===== src/rtl/seven_seg_scanner.sv =====
// Four-digit common-anode scanner with blanking gaps between digits and a
// double-buffered result/operation latch that only changes on frame boundaries.
module seven_seg_scanner #(
   parameter int unsigned REFRESH_DIV  = 100000,
   parameter int unsigned BLANK_CYCLES = 1000
) (
   input  logic       clk,
   input  logic       rst_n,
   input  logic       enable,
   input  logic       load,
   input  logic [7:0] y_in,
   input  logic [3:0] op_in,
   output logic [3:0] an,
   output logic [7:0] y_out,
   output logic [3:0] op_out,
   output logic [1:0] digit_idx,
   output logic       frame_tick
);

   localparam int unsigned CNT_MAX = (REFRESH_DIV > BLANK_CYCLES) ? REFRESH_DIV : BLANK_CYCLES;
   localparam int unsigned CNT_W   = (CNT_MAX > 1) ? $clog2(CNT_MAX) : 1;
   localparam logic [CNT_W-1:0] BLANK_LAST = CNT_W'(BLANK_CYCLES - 1);
   localparam logic [CNT_W-1:0] SHOW_LAST  = CNT_W'(REFRESH_DIV - 1);

   typedef enum logic {ST_BLANK = 1'b0, ST_SHOW = 1'b1} state_t;

   state_t           state_q;
   logic [CNT_W-1:0] cnt_q;
   logic [1:0]       digit_q;
   logic [3:0]       an_q;
   logic             tick_q;
   logic [7:0]       shadow_y_q, shadow_y_d, y_q, y_d;
   logic [3:0]       shadow_op_q, shadow_op_d, op_q, op_d;
   logic             pending_q, pending_d;
   logic             blank_end_s, show_end_s, boundary_s, xfer_s;

   function automatic logic [3:0] anode_map(input logic [1:0] idx);
      case (idx)
         2'd0:    anode_map = 4'b1110;
         2'd1:    anode_map = 4'b1101;
         2'd2:    anode_map = 4'b1011;
         2'd3:    anode_map = 4'b0111;
         default: anode_map = 4'b1111;
      endcase
   endfunction

   assign blank_end_s = (cnt_q == BLANK_LAST);
   assign show_end_s  = (cnt_q == SHOW_LAST);
   assign boundary_s  = enable && (state_q == ST_SHOW) && show_end_s && (digit_q == 2'd3);
   // While disabled the display is dark, so pending data may move to the outputs at once.
   assign xfer_s      = !enable || boundary_s;

   always_comb begin
      shadow_y_d  = shadow_y_q;
      shadow_op_d = shadow_op_q;
      pending_d   = pending_q;
      y_d         = y_q;
      op_d        = op_q;
      if (load) begin
         shadow_y_d  = y_in;
         shadow_op_d = op_in;
      end else begin
         shadow_y_d  = shadow_y_q;
         shadow_op_d = shadow_op_q;
      end
      if (xfer_s) begin
         pending_d = 1'b0;
         if (load) begin
            y_d  = y_in;
            op_d = op_in;
         end else if (pending_q) begin
            y_d  = shadow_y_q;
            op_d = shadow_op_q;
         end else begin
            y_d  = y_q;
            op_d = op_q;
         end
      end else if (load) begin
         pending_d = 1'b1;
      end else begin
         pending_d = pending_q;
      end
   end

   always_ff @(posedge clk or negedge rst_n) begin
      if (!rst_n) begin
         state_q <= ST_BLANK;
         cnt_q   <= '0;
         digit_q <= 2'd0;
         an_q    <= 4'b1111;
         tick_q  <= 1'b0;
      end else if (!enable) begin
         state_q <= ST_BLANK;
         cnt_q   <= '0;
         digit_q <= 2'd0;
         an_q    <= 4'b1111;
         tick_q  <= 1'b0;
      end else begin
         tick_q <= 1'b0;
         case (state_q)
            ST_BLANK: begin
               if (blank_end_s) begin
                  state_q <= ST_SHOW;
                  cnt_q   <= '0;
                  an_q    <= anode_map(digit_q);
               end else begin
                  cnt_q <= cnt_q + CNT_W'(1);
               end
            end
            ST_SHOW: begin
               if (show_end_s) begin
                  state_q <= ST_BLANK;
                  cnt_q   <= '0;
                  digit_q <= digit_q + 2'd1;
                  an_q    <= 4'b1111;
                  tick_q  <= (digit_q == 2'd3);
               end else begin
                  cnt_q <= cnt_q + CNT_W'(1);
               end
            end
            default: begin
               state_q <= ST_BLANK;
               cnt_q   <= '0;
               digit_q <= 2'd0;
               an_q    <= 4'b1111;
            end
         endcase
      end
   end

   always_ff @(posedge clk or negedge rst_n) begin
      if (!rst_n) begin
         shadow_y_q  <= 8'h00;
         shadow_op_q <= 4'h0;
         pending_q   <= 1'b0;
         y_q         <= 8'h00;
         op_q        <= 4'h0;
      end else begin
         shadow_y_q  <= shadow_y_d;
         shadow_op_q <= shadow_op_d;
         pending_q   <= pending_d;
         y_q         <= y_d;
         op_q        <= op_d;
      end
   end

   assign an         = an_q;
   assign y_out      = y_q;
   assign op_out     = op_q;
   assign digit_idx  = digit_q;
   assign frame_tick = tick_q;

endmodule


===== config.mk =====
export PLATFORM = asap7
export DESIGN_NAME = seven_seg_scanner
export DESIGN_NICKNAME = d
export VERILOG_FILES = /design/src/rtl/seven_seg_scanner.sv
export SDC_FILE = /design/constraint.sdc
export NUM_CORES = 1
export LEC_CHECK = 0
export BUFFER_PORTS_ARGS = -buffer_cell BUFx2_ASAP7_75t_R
export CAP_MARGIN = 20
export CORE_MARGIN = 1
export CORE_UTILIZATION = 35
export CORNER = BC
export CTS_CLUSTER_SIZE = 12
export DETAILED_ROUTE_END_ITERATION = 10
export PLACE_DENSITY_LB_ADDON = 0.08
export SETUP_SLACK_MARGIN = 20.0
export SYNTH_ARGS = -nofsm -noshare
export SYNTH_HDL_FRONTEND = slang
export SYNTH_SLANG_ARGS = --single-unit

===== constraint.sdc =====
# times in ps, capacitances in fF
create_clock -name clk -period 320 [get_ports clk]
set_clock_uncertainty 15 [all_clocks]
set_input_delay 32 -clock clk [delete_from_list [all_inputs] [get_ports clk]]
set_output_delay 32 -clock clk [all_outputs]
set_load 2 [all_outputs]

; ---- Word level (Yosys, flattened, before mapping)
; Cells that the tools add are included.
[op_classes]
n_addsub = 2
n_eq_ne = 9
n_mux = 25
bitwise = 1
n_reduce_logical = 11
[op_table]
columns = cell, n
row1 = 2-to-1 mux 17 bit, 3
row2 = case mux 17 bit (2 select lines), 1
row3 = 2-to-1 mux 4 bit, 5
row4 = "adder 17 x 1 -> 17 bit, second input constant", 1
row5 = "equality test 17 x 10 -> 1 bit, second input constant", 1
row6 = "equality test 17 bit, second input constant", 1
row7 = 2-to-1 mux 8 bit, 2
row8 = case mux 4 bit (4 select lines), 1
row9 = 2-to-1 mux 1 bit, 8
row10 = case mux 4 bit (2 select lines), 1
row11 = 2-to-1 mux 2 bit, 3
row12 = AND reduction 2 bit, 3
row13 = "equality test 2 bit, second input constant", 2
row14 = "inequality test 2 x 1 -> 1 bit, second input constant", 2
row15 = nonzero test 2 bit, 2
row16 = logical AND 1 bit, 3
row17 = "inequality test 3 x 2 -> 1 bit, second input constant", 1
row18 = "inequality test 3 bit, second input constant", 1
row19 = "adder 2 x 1 -> 2 bit, second input constant", 1
row20 = "equality test 2 x 1 -> 1 bit, second input constant", 1
row21 = zero test 2 bit, 1
row22 = case mux 1 bit (2 select lines), 1
row23 = zero test 1 bit, 1
row24 = logical OR 1 bit, 1
row25 = NOT 1 bit, 1
[totals]
regBits = 50
output_inout_bits = 19
elab_cells = 58

; ---- Logic depth before layout (Yosys ltp)
; Gate-level depths: netlist of run 1.
[logic_depth]
word_depth = 5
mapped_depth = 7

; ---- Worst setup path after synthesis of run 1
; OpenSTA, ideal clock, no wires.
[synth_timing]
path_kind = register to register
startpoint = register cnt_q[0]
endpoint = register cnt_q[16]
setup_time_ps = 14.6
t_arrival_ps = 218.8
path_slack_ps = 71.6
path_stages_with_launch = 8
n_path_buf = 2
cell_sequence = DFFASRHQNx1 > OR5x1 > BUFx3 > OR5x1 > BUFx3 > OR4x1 > XOR2x2 > AND2x2
[synth_between]
elab_chain_cells = 4
elab_cells_between_ends = 7
[synth_lines]
columns = item, line_no
row1 = start: declaration, 28  ; logic [CNT_W-1:0] cnt_q;
row2 = start signal: assignment, 107  ; cnt_q <= cnt_q + CNT_W'(1);
row3 = start signal: assignment, 118  ; cnt_q <= cnt_q + CNT_W'(1);
row4 = adder 17 x 1 -> 17 bit (tied with other cells), "107, 118"
row5 = 2-to-1 mux 17 bit (on tied branches), "111, 102"
row6 = case mux 17 bit (2 select lines) *, 100  ; case (state_q)
row7 = 2-to-1 mux 17 bit *, 92  ; end else if (!enable) begin
; Every way passes the cells marked *; elsewhere a longest branch is shown, timed or not.
; A chain may end at the register's enable or synchronous reset.

; ---- Final worst setup path of run 1
[layout_timing]
startpoint = register cnt_q[0]
endpoint = register y_q[1] (netlist: y_out[1])
[layout_between]
elab_chain_cells = 5
[layout_lines]
columns = item, line_no
row1 = equality test 17 bit, 48  ; assign show_end_s = (cnt_q == SHOW_LAST);
row2 = logical AND 1 bit (2 in a row), 49  ; assign boundary_s = enable && (state_q == ST_SHOW) && show_end_s && (digit_q == 2'd3);
row3 = logical OR 1 bit, 51  ; assign xfer_s = !enable || boundary_s;
row4 = AND reduction 2 bit (no line), -
row5 = end signal: assignment, 142  ; y_q <= y_d;
row6 = end: declaration, 32  ; logic [7:0] shadow_y_q, shadow_y_d, y_q, y_d;
; No other way between the ends.

==> results of run 1 <==
==> logic make-up after synthesis <==
kind of cell	Yosys count
other	1
flip-flops	50
buffers and inverters	39
AO/OA/AOI/OAI	36
XOR/XNOR	4
AND/OR/NAND/NOR	96
==> path summary, 6_finish.rpt <==
path                       cells after the start  slack [ps]   endpoint      from
setup / recovery                               5          48   y_out[1]  cnt_q[0]
hold / removal                                 1           3  cnt_q[10]     rst_n
setup reg to reg                               5          48   y_out[1]  cnt_q[0]
hold reg to reg                                1          25      an[3]     an[3]
max in group asynchronous                      1         227      an[2]     rst_n
min in group clk                               3           4      an[2]    enable
==> synth_stat cells, types with 4 or more instances <==
cell and count:
OR4x1 4, INVx1 28, OR3x1 13, OR2x2 19, BUFx2 6, OA22x2 11
NOR2x1 15, AND2x2 4, DFFASRHQNx1 50, AND3x1 17, AO21x1 11, NAND2x1 15
OAI21x1 6
==> per-stage QoR <==
step	utilization (%)	setup WS, ps	hold slack, ps
after floorplan	-	71.6	-8.79
after global placement	42.1	57.5	24.5
after detailed placement	42.1	54.5	25.0
after CTS	44.9	49.6	4.76
after global routing	44.9	39.3	2.55
final	44.9	47.7	2.58
==> area by class of cell <==
type                       count  area, sq um
sequential                    50         19.0
multi-input combinational    136         13.7
inverter                      28         1.22
clock inverter                 2        0.394
clock buffer                   6        0.539
tap                           72         2.10
timing repair buffer          59         4.30
fill                         510         53.2
tie                           50         2.19
==> report_power, final <==
| part | total (uW) | switching [uW] | internal (uW) |
|---|---|---|---|
| clock | 122 | 81.2 | 41.0 |
| sequential | 194 | 6.48 | 187 |
| combinational | 82.8 | 43.5 | 39.3 |
==> registers in the layout, summed over array words and instances, names as in the netlist <==
signal and cells:
frame_tick 1, cnt_q 17, state_q 1, y_out 8, pending_q 1, an 4, shadow_y_q 8, op_out 4
shadow_op_q 4, digit_idx 2
==> layer usage <==
layer | GRT usage [%] | vias to the layer above | wire length (um)
M1 | - | 898 | -
M7 | 0 | - | 0
M4 | 1.68 | 25 | 34
M6 | 0 | 0 | 0
M2 | 12.7 | 1270 | 268
M5 | 1.82 | 0 | 23
M3 | 9.97 | 77 | 284
==> worst register-to-register path, stage by stage, from the launching register on <==
cell,delay (ps)
DFFASRHQNx1,59
OR5x1,52
OR5x1,47
OA31x2,35
NOR2x2,27
OA22x2,25
==> repair_timing <==
item	4_1_cts	5_1_grt
hold endpoints to repair	14	0
endpoints found under the setup margin	0	0
hold buffers	25	0
==> cells in the final DEF (no fill, tap or decap) <==
cell          instances
BUFx2                64
DFFASRHQNx1          50
TIEHIx1              50
INVx1                28
OR2x2                19
AND3x1               17
NAND2x1              15
NOR2x1               15
OR3x1                13
AO21x1               11
OA22x2               11
OAI21x1               6
OR4x1                 4
AND2x2                4
AND4x1                3
OR5x1                 3
XOR2x2                3
AOI21x1               3
AND2x4                2
OA21x2                2
OA211x2               1
XNOR2x2               1
OA31x2                1
AOI22x1               1
NOR2x2                1
CKINVDCx5p33          1
INVx3                 1
BUFx8                 1
==> impl_metrics.env, run 1 <==
export IMPL_status="finished clean"
export IMPL_syn_area_sq_um=34.9
export IMPL_wl_per_cell_um=1.51
export IMPL_synth_comb_area_leader="simple AND/OR/NAND/NOR gates"
export IMPL_stdcell_count=403
export IMPL_drive_above_1_share_pct=33.8
export IMPL_h_tree_depth=2
export IMPL_synth_xor_area_share_pct=1.84
export IMPL_gp_congestion=0.518
export IMPL_setup_viol=0
export IMPL_clock_path_buffers=2
export IMPL_yosysTopAreaCell="DFFASRHQNx1"
export IMPL_dieWidth_um=12.0
export IMPL_ctsResizeCount=0
export IMPL_ys_warn_count=1
export IMPL_synthAdderAreaFrac_pct=0
export IMPL_grt_usage_pct=5.32
export IMPL_crit_arrival_ps=287
export IMPL_setup_tns_final_ps=0
export IMPL_start_util_pct=36.2
export IMPL_clk_pin_slew_ps=37
export IMPL_std_cell_rows=36
export IMPL_power_density_nw_per_um2=9190
export IMPL_drtAntennaViolNets=0
export IMPL_crit_path_top_delay_cell="DFFASRHQNx1"
export IMPL_synthSimpleGateAreaFrac_pct=25.1
export IMPL_grt_pass1_wl_um=1010
export IMPL_max_freq_ghz=3.67
export IMPL_ys_types=27
export IMPL_syn_avg_cell_area_sq_um=0.155
export IMPL_crit_family="simple AND/OR/NAND/NOR gates"
export IMPL_stdcell_area_sq_um=43.4
export IMPL_crit_fanout=14
export IMPL_grt_setup_unrepaired="no"
export IMPL_synthTopCellsByArea="DFFASRHQNx1 (54%), OR2x2 (4.8%), OA22x2 (4.6%), AND3x1 (4.3%), NAND2x1 (3.8%)"
export IMPL_critPathKind="reg -> reg"
export IMPL_portBuffers=34
export IMPL_io_pins=35
export IMPL_yosysTopAreaCellShare_pct=54.3
export IMPL_ir_drop_v=0.00282
export IMPL_cts_root_buf="BUFx2"
export IMPL_dpl_cell_area_sq_um=40.6
export IMPL_antenna_cells=0
export IMPL_synth_compound_area_share_pct=12.3
export IMPL_grt_overflow=0
export IMPL_start_kind="register"
export IMPL_cp_num_buf_inv=0
export IMPL_firstDrtPassIters=3
export IMPL_drtIter0Drc=66
export IMPL_slowest_delay_ps=59
export IMPL_fin_crit_ps=272
export IMPL_die_area_sq_um=144
export IMPL_end_kind="register"
export IMPL_synth_cells=226
export IMPL_cts_tree="built"
export IMPL_area_delta_synth_final_pct=24.3
export IMPL_numCtsBuffers=5
export IMPL_placed_cells=370
export IMPL_leakage_uw=0.0193
export IMPL_finalCritPeriodShare_pct=85.1
export IMPL_drc=0
export IMPL_ys_ff_latch=50
export IMPL_worstMarginPinSlew_ps=174
export IMPL_max_cap_viol_count=0
export IMPL_grt_max_degree=51
export IMPL_synth_flop_cell="DFFASRHQNx1"
export IMPL_cpMostUsedCell="OR5x1"
export IMPL_vias=2270
export IMPL_cp_cell_sequence="OR5x1 -> OR5x1 -> OA31x2 -> NOR2x2 -> OA22x2"
export IMPL_route_final_wire_length_um=610
export IMPL_post_cts_setup_buffer_count=0
export IMPL_die_y_um=12.0
export IMPL_grt_pass1_vias=2128
export IMPL_ys_seq_area_share_pct=54.3
export IMPL_slew_headroom_pct=45.6
export IMPL_drv_slew=0
export IMPL_clkLatencyLatePin_ps=44
export IMPL_clock_sinks=50
export IMPL_hpwlAfterDp_um=431
export IMPL_required_ps=335
export IMPL_viasPerCell=5.63
export IMPL_worstHoldPathType="in -> async"
export IMPL_totalPowerFinal_uw=399
export IMPL_fin_nets=346
export IMPL_finalHoldViolCount=0
export IMPL_synth_async_reset_ratio_pct=100
export IMPL_coreArea_sq_um=96.6
(Power assumes the default switching activity.)
==> inputs of run 2 (changes only) <==
--- a/config.mk
+++ b/config.mk
@@ -7,7 +7,8 @@
 export LEC_CHECK = 0
 export BUFFER_PORTS_ARGS = -buffer_cell BUFx2_ASAP7_75t_R
 export CAP_MARGIN = 20
-export CORE_MARGIN = 1
+export CELL_PAD_IN_SITES_DETAIL_PLACEMENT = 0
+export CELL_PAD_IN_SITES_GLOBAL_PLACEMENT = 2
 export CORE_UTILIZATION = 35
 export CORNER = BC
 export CTS_CLUSTER_SIZE = 12
==> run 2 against run 1 <==
Routed wire length fell by 0.82%. Global-route usage is essentially flat. Critical endpoint is now op_out[2]. Core utilization fell by 0.24 points. Hold slack gained 0.33 ps. Register-to-register slack barely moved. Via count hardly changed.
==> impl_metrics.env, run 2 (synthesized netlist as in run 1, its figures left out) <==
export IMPL_grt_pass1_vias=2188
export IMPL_status="finished clean"
export IMPL_area_delta_synth_final_pct=23.6
export IMPL_firstDrtPassIters=3
export IMPL_clk_pin_slew_ps=34
export IMPL_ir_drop_v=0.00273
export IMPL_worstHoldPathType="in -> async"
export IMPL_coreArea_sq_um=96.6
export IMPL_stdcell_count=404
export IMPL_mostFrequentLayoutCells="BUFx2 (65), DFFASRHQNx1 (50), TIEHIx1 (50)"
export IMPL_required_ps=334
export IMPL_slew_headroom_pct=57.1
export IMPL_h_tree_depth=2
export IMPL_totalPowerFinal_uw=380
export IMPL_grt_pass1_wl_um=1040
export IMPL_r2r_slack_ps=48
export IMPL_grt_max_degree=40
export IMPL_gp_congestion=0.492
export IMPL_fin_nets=348
export IMPL_crit_arrival_ps=286
export IMPL_setup_tns_final_ps=0
export IMPL_start_kind="register"
export IMPL_hpwlAfterDp_um=431
export IMPL_drive_above_1_share_pct=34.0
export IMPL_worstMarginPinSlew_ps=137
export IMPL_finalCritPeriodShare_pct=85.0
export IMPL_grt_overflow=0
export IMPL_setup_worst_path_end="op_out[2]"
export IMPL_route_final_wire_length_um=605
export IMPL_antenna_cells=0
export IMPL_numCtsBuffers=5
export IMPL_seq_area_sq_um=19.0
export IMPL_fin_crit_ps=272
export IMPL_grt_setup_unrepaired="no"
export IMPL_dieWidth_um=12.0
export IMPL_drtIter0Drc=73
export IMPL_die_y_um=12.0
export IMPL_portBuffers=34
export IMPL_top_register="cnt_q"
export IMPL_cts_tree="built"
export IMPL_regToRegEndpoint="op_out[2]"
export IMPL_cts_root_buf="BUFx2"
export IMPL_placed_cells=371
export IMPL_start_util_pct=36.2
export IMPL_critPathKind="reg -> reg"
export IMPL_vias=2272
export IMPL_nFillCells=507
export IMPL_crit_fanout=14
export IMPL_layout_commonest_cell="BUFx2"
export IMPL_drv_slew=0
export IMPL_max_freq_ghz=3.68
export IMPL_clkLatencyLatePin_ps=42
export IMPL_max_cap_viol_count=0
export IMPL_viasPerCell=5.62
export IMPL_setup_viol=0
export IMPL_clock_path_buffers=2
export IMPL_end_kind="register"
export IMPL_std_cell_rows=36
export IMPL_reg2reg_depth=5
export IMPL_grt_usage_pct=5.36
export IMPL_multiInputGateArea_sq_um=13.7
export IMPL_post_cts_setup_buffer_count=0
export IMPL_crit_start="cnt_q[0]"
export IMPL_finalHoldViolCount=0
export IMPL_rr_startpoint="cnt_q[0]"
export IMPL_io_pins=35
export IMPL_power_density_nw_per_um2=8810
export IMPL_drtAntennaViolNets=0
export IMPL_drc=0
export IMPL_largest_register_ffs=17
export IMPL_clock_sinks=50
export IMPL_wl_per_cell_um=1.50
export IMPL_leakage_uw=0.0192
export IMPL_die_area_sq_um=144
==> run 2: cell types whose count changed in the layout (fill, tap and decap cells not counted), sizes merged <==
cell and delta:
BUF +1, CKINVDC -1, INV +1
==> run 2: how the worst min path moves through the flow <==
stage,start,endpoint,cells past startpoint
finish,rst_n,shadow_y_q[2],2
global route,y_in[2],shadow_y_q[2],4
CTS,enable,an[0],3
detailed placement,an[3],an[3],1
global placement,an[3],an[3],1
floorplan,rst_n,an[0],0
==> run 2: cell type report <==
type	count	area share, %
Sequential cell	50	43.9
Multi-Input combinational cell	136	31.7
Timing Repair Buffer	61	10.3
Tie cell	50	5.07
Tap cell	72	4.86
Inverter	28	2.84
Clock buffer	5	0.844
Clock inverter	2	0.405
==> run 2: metal layers <==
metal	vias up	track usage [%]	part of all wire (%)	wire [um]
M5	0	1.68	3.3	20
M6	0	0	0	0
M7	-	0	0	0
M4	22	1.41	4.5	27
M1	901	-	-	-
M2	1281	12.6	44	268
M3	68	10.5	48	289
==> run 2: report_power, final <==
group / switching, uW / internal [uW]
Combinational: 43.2 / 39.9
Sequential: 6.30 / 187
Clock: 77.7 / 25.9
Total: 127 / 253
==> run 2: timing repair <==
action / 4_1_cts / 5_1_grt
hold buffers: 26 / 0
hold endpoints to repair: 48 / 0
resized for setup: 0 / 0
==> run 2: critical path, cell delays in order, from the launching register on <==
cell and delay [ps]:
DFFASRHQNx1 59, OR5x1 52, OR5x1 47, OA31x2 34, NOR2x2 25, OA22x2 23
==> run 2: metrics by stage <==
step	area (sq um)	worst slack (ps)	util [%]	hold WS, ps
floorplan	37.1	71.6	-	-8.79
global placement	40.7	56.8	42.2	24.5
detailed placement	40.7	55.8	42.2	24.9
CTS	43.2	48.9	44.7	5.56
global route	43.2	39.7	44.7	3.82
finish	43.2	48.0	44.7	2.91
==> inputs of run 3 (changes only) <==
==> constraint.sdc (replaced) <==
# times in ps, capacitances in fF
create_clock -name clk -period 245 [get_ports clk]
set_clock_uncertainty 15 [all_clocks]
set_input_delay 24.5 -clock clk [delete_from_list [all_inputs] [get_ports clk]]
set_output_delay 24.5 -clock clk [all_outputs]
set_load 2 [all_outputs]
==> run 3 against run 2 <==
Highest routed layer unchanged. Combinational power grew 52%. Worst setup slack lost 37 ps. Clock power grew 61%. Hold slack lost 2.0 ps. Register-to-register slack lost 37 ps. Power grew 43%.
==> impl_metrics.env, run 3 (synthesized netlist as in run 1, its figures left out) <==
export IMPL_drv_slew=0
export IMPL_drtIter0Drc=51
export IMPL_cts_tree="built"
export IMPL_crit_start="cnt_q[2]"
export IMPL_end_kind="register"
export IMPL_cp_num_buf_inv=0
export IMPL_finalCritPeriodShare_pct=95.6
export IMPL_max_freq_ghz=4.27
export IMPL_start_util_pct=36.2
export IMPL_cp_cell_sequence="OR5x1 -> OR5x2 -> OR4x1 -> XOR2x2 -> AND2x2"
export IMPL_rr_startpoint="cnt_q[2]"
export IMPL_cts_root_buf="BUFx2"
export IMPL_slowest_delay_ps=49
export IMPL_clock_path_buffers=2
export IMPL_coreArea_sq_um=96.6
export IMPL_required_ps=259
export IMPL_largest_register_ffs=17
export IMPL_numCtsBuffers=5
export IMPL_nFillCells=573
export IMPL_die_y_um=12.0
export IMPL_start_kind="register"
export IMPL_slew_headroom_pct=70.2
export IMPL_worstMarginPinSlew_ps=95.4
export IMPL_crit_path_top_delay_cell="OR5x2"
export IMPL_clock_sinks=50
export IMPL_grt_pass1_wl_um=1090
export IMPL_antenna_cells=0
export IMPL_wl_per_cell_um=1.50
export IMPL_leakage_uw=0.0236
export IMPL_vias=2472
export IMPL_reg2reg_depth=5
export IMPL_mostFrequentLayoutCells="BUFx2 (82), DFFASRHQNx1 (50), TIEHIx1 (50)"
export IMPL_dieWidth_um=12.0
export IMPL_fin_nets=387
export IMPL_setup_tns_final_ps=0
export IMPL_crit_fanout=7
export IMPL_viasPerCell=5.57
export IMPL_portBuffers=34
export IMPL_firstDrtPassIters=3
export IMPL_grt_max_degree=42
export IMPL_hold_depth=4
export IMPL_grt_usage_pct=5.68
export IMPL_max_cap_viol_count=0
export IMPL_area_delta_synth_final_pct=34.5
export IMPL_clkLatencyLatePin_ps=43
export IMPL_min_from="load"
export IMPL_grt_overflow=0
export IMPL_worstHoldPathType="in -> reg"
export IMPL_status="finished clean"
export IMPL_final_core_util_pct=48.6
export IMPL_setup_viol=0
export IMPL_drc=0
export IMPL_hpwlAfterDp_um=442
export IMPL_ir_drop_v=0.00332
export IMPL_drive_above_1_share_pct=42.2
export IMPL_crit_family="simple AND/OR/NAND/NOR gates"
export IMPL_std_cell_rows=36
export IMPL_route_final_wire_length_um=666
export IMPL_clk_pin_slew_ps=35
export IMPL_grt_setup_unrepaired="yes"
export IMPL_gp_congestion=0.496
export IMPL_power_density_nw_per_um2=11600
export IMPL_layout_commonest_cell="BUFx2"
export IMPL_h_tree_depth=2
export IMPL_cp_depth=5
export IMPL_fin_crit_ps=234
export IMPL_top_register="cnt_q"
export IMPL_critPathKind="reg -> reg"
export IMPL_die_area_sq_um=144
export IMPL_finalHoldViolCount=0
export IMPL_grt_pass1_vias=2339
export IMPL_io_pins=35
export IMPL_drtAntennaViolNets=0
export IMPL_crit_arrival_ps=249
==> run 3: cell types whose count changed in the layout (fill, tap and decap cells not counted), sizes merged <==
cell / before / now
BUF: 66 / 104
AND3: 17 / 18
NOR2: 16 / 17
==> run 3: repair_timing <==
action                                 4_1_cts  5_1_grt
pin swaps                                    1       16
hold buffers                                42        0
setup buffers                                2        7
cloned                                       1        2
setup endpoints to repair                   30       26
gates resized for setup                      6        4
endpoints found under the hold margin       31        0
==> run 3: final cells by class <==
cell class	instances	area [sq um]	area share (%)
sequential	50	19.0	40.3
multi-input combinational	138	14.1	30.0
timing repair buffer	98	7.63	16.2
tie	50	2.19	4.66
tap	72	2.10	4.47
inverter	28	1.24	2.64
clock buffer	6	0.598	1.27
clock inverter	2	0.175	0.372
==> run 3: final timing paths <==
kind / endpoint / slack [ps]
worst min register to register: an[3] / 24
worst max register to register: cnt_q[16] / 11
worst min-delay path: shadow_y_q[6] / 0.9
max in group asynchronous: op_out[1] / 166
min in group asynchronous: cnt_q[6] / 9
worst max-delay path: cnt_q[16] / 11
==> run 3: worst reg2reg max path: cells and delay by family, from the launching register on <==
| kind | cells | stage delay [ps] |
|---|---|---|
| DFF | 1 | 48 |
| xor gates and xnor gates | 1 | 24 |
| and+or+nand+nor | 4 | 134 |
==> run 3: layer usage <==
metal  global-route usage [%]  routed length (um)  vias to the layer above
M5                       1.96                  23                        0
M7                          0                   0                        -
M3                       10.8                 313                       74
M2                       13.6                 298                     1390
M4                       1.49                  30                       25
M1                          -                   -                      983
M6                          0                   0                        0
==> run 3: power by group <==
group | switching [uW] | internal, uW
combinational | 62.1 | 64.3
sequential | 7.22 | 244
clock | 105 | 62.3
==> run 3: per-stage QoR <==
stage          cells  hold slack (ps)  power [uW]  worst slack, ps  cell area [sq um]
2_1_floorplan    275            -16.3         332             4.61               37.1
3_3_place_gp     382             13.5         363             6.88               41.7
3_5_place_dp     382             13.4         363             3.79               41.7
4_1_cts          435            0.396         548             9.46               46.0
5_1_grt          444             1.98         566             6.08               47.0
6_report         444            0.927         545             10.9               47.0
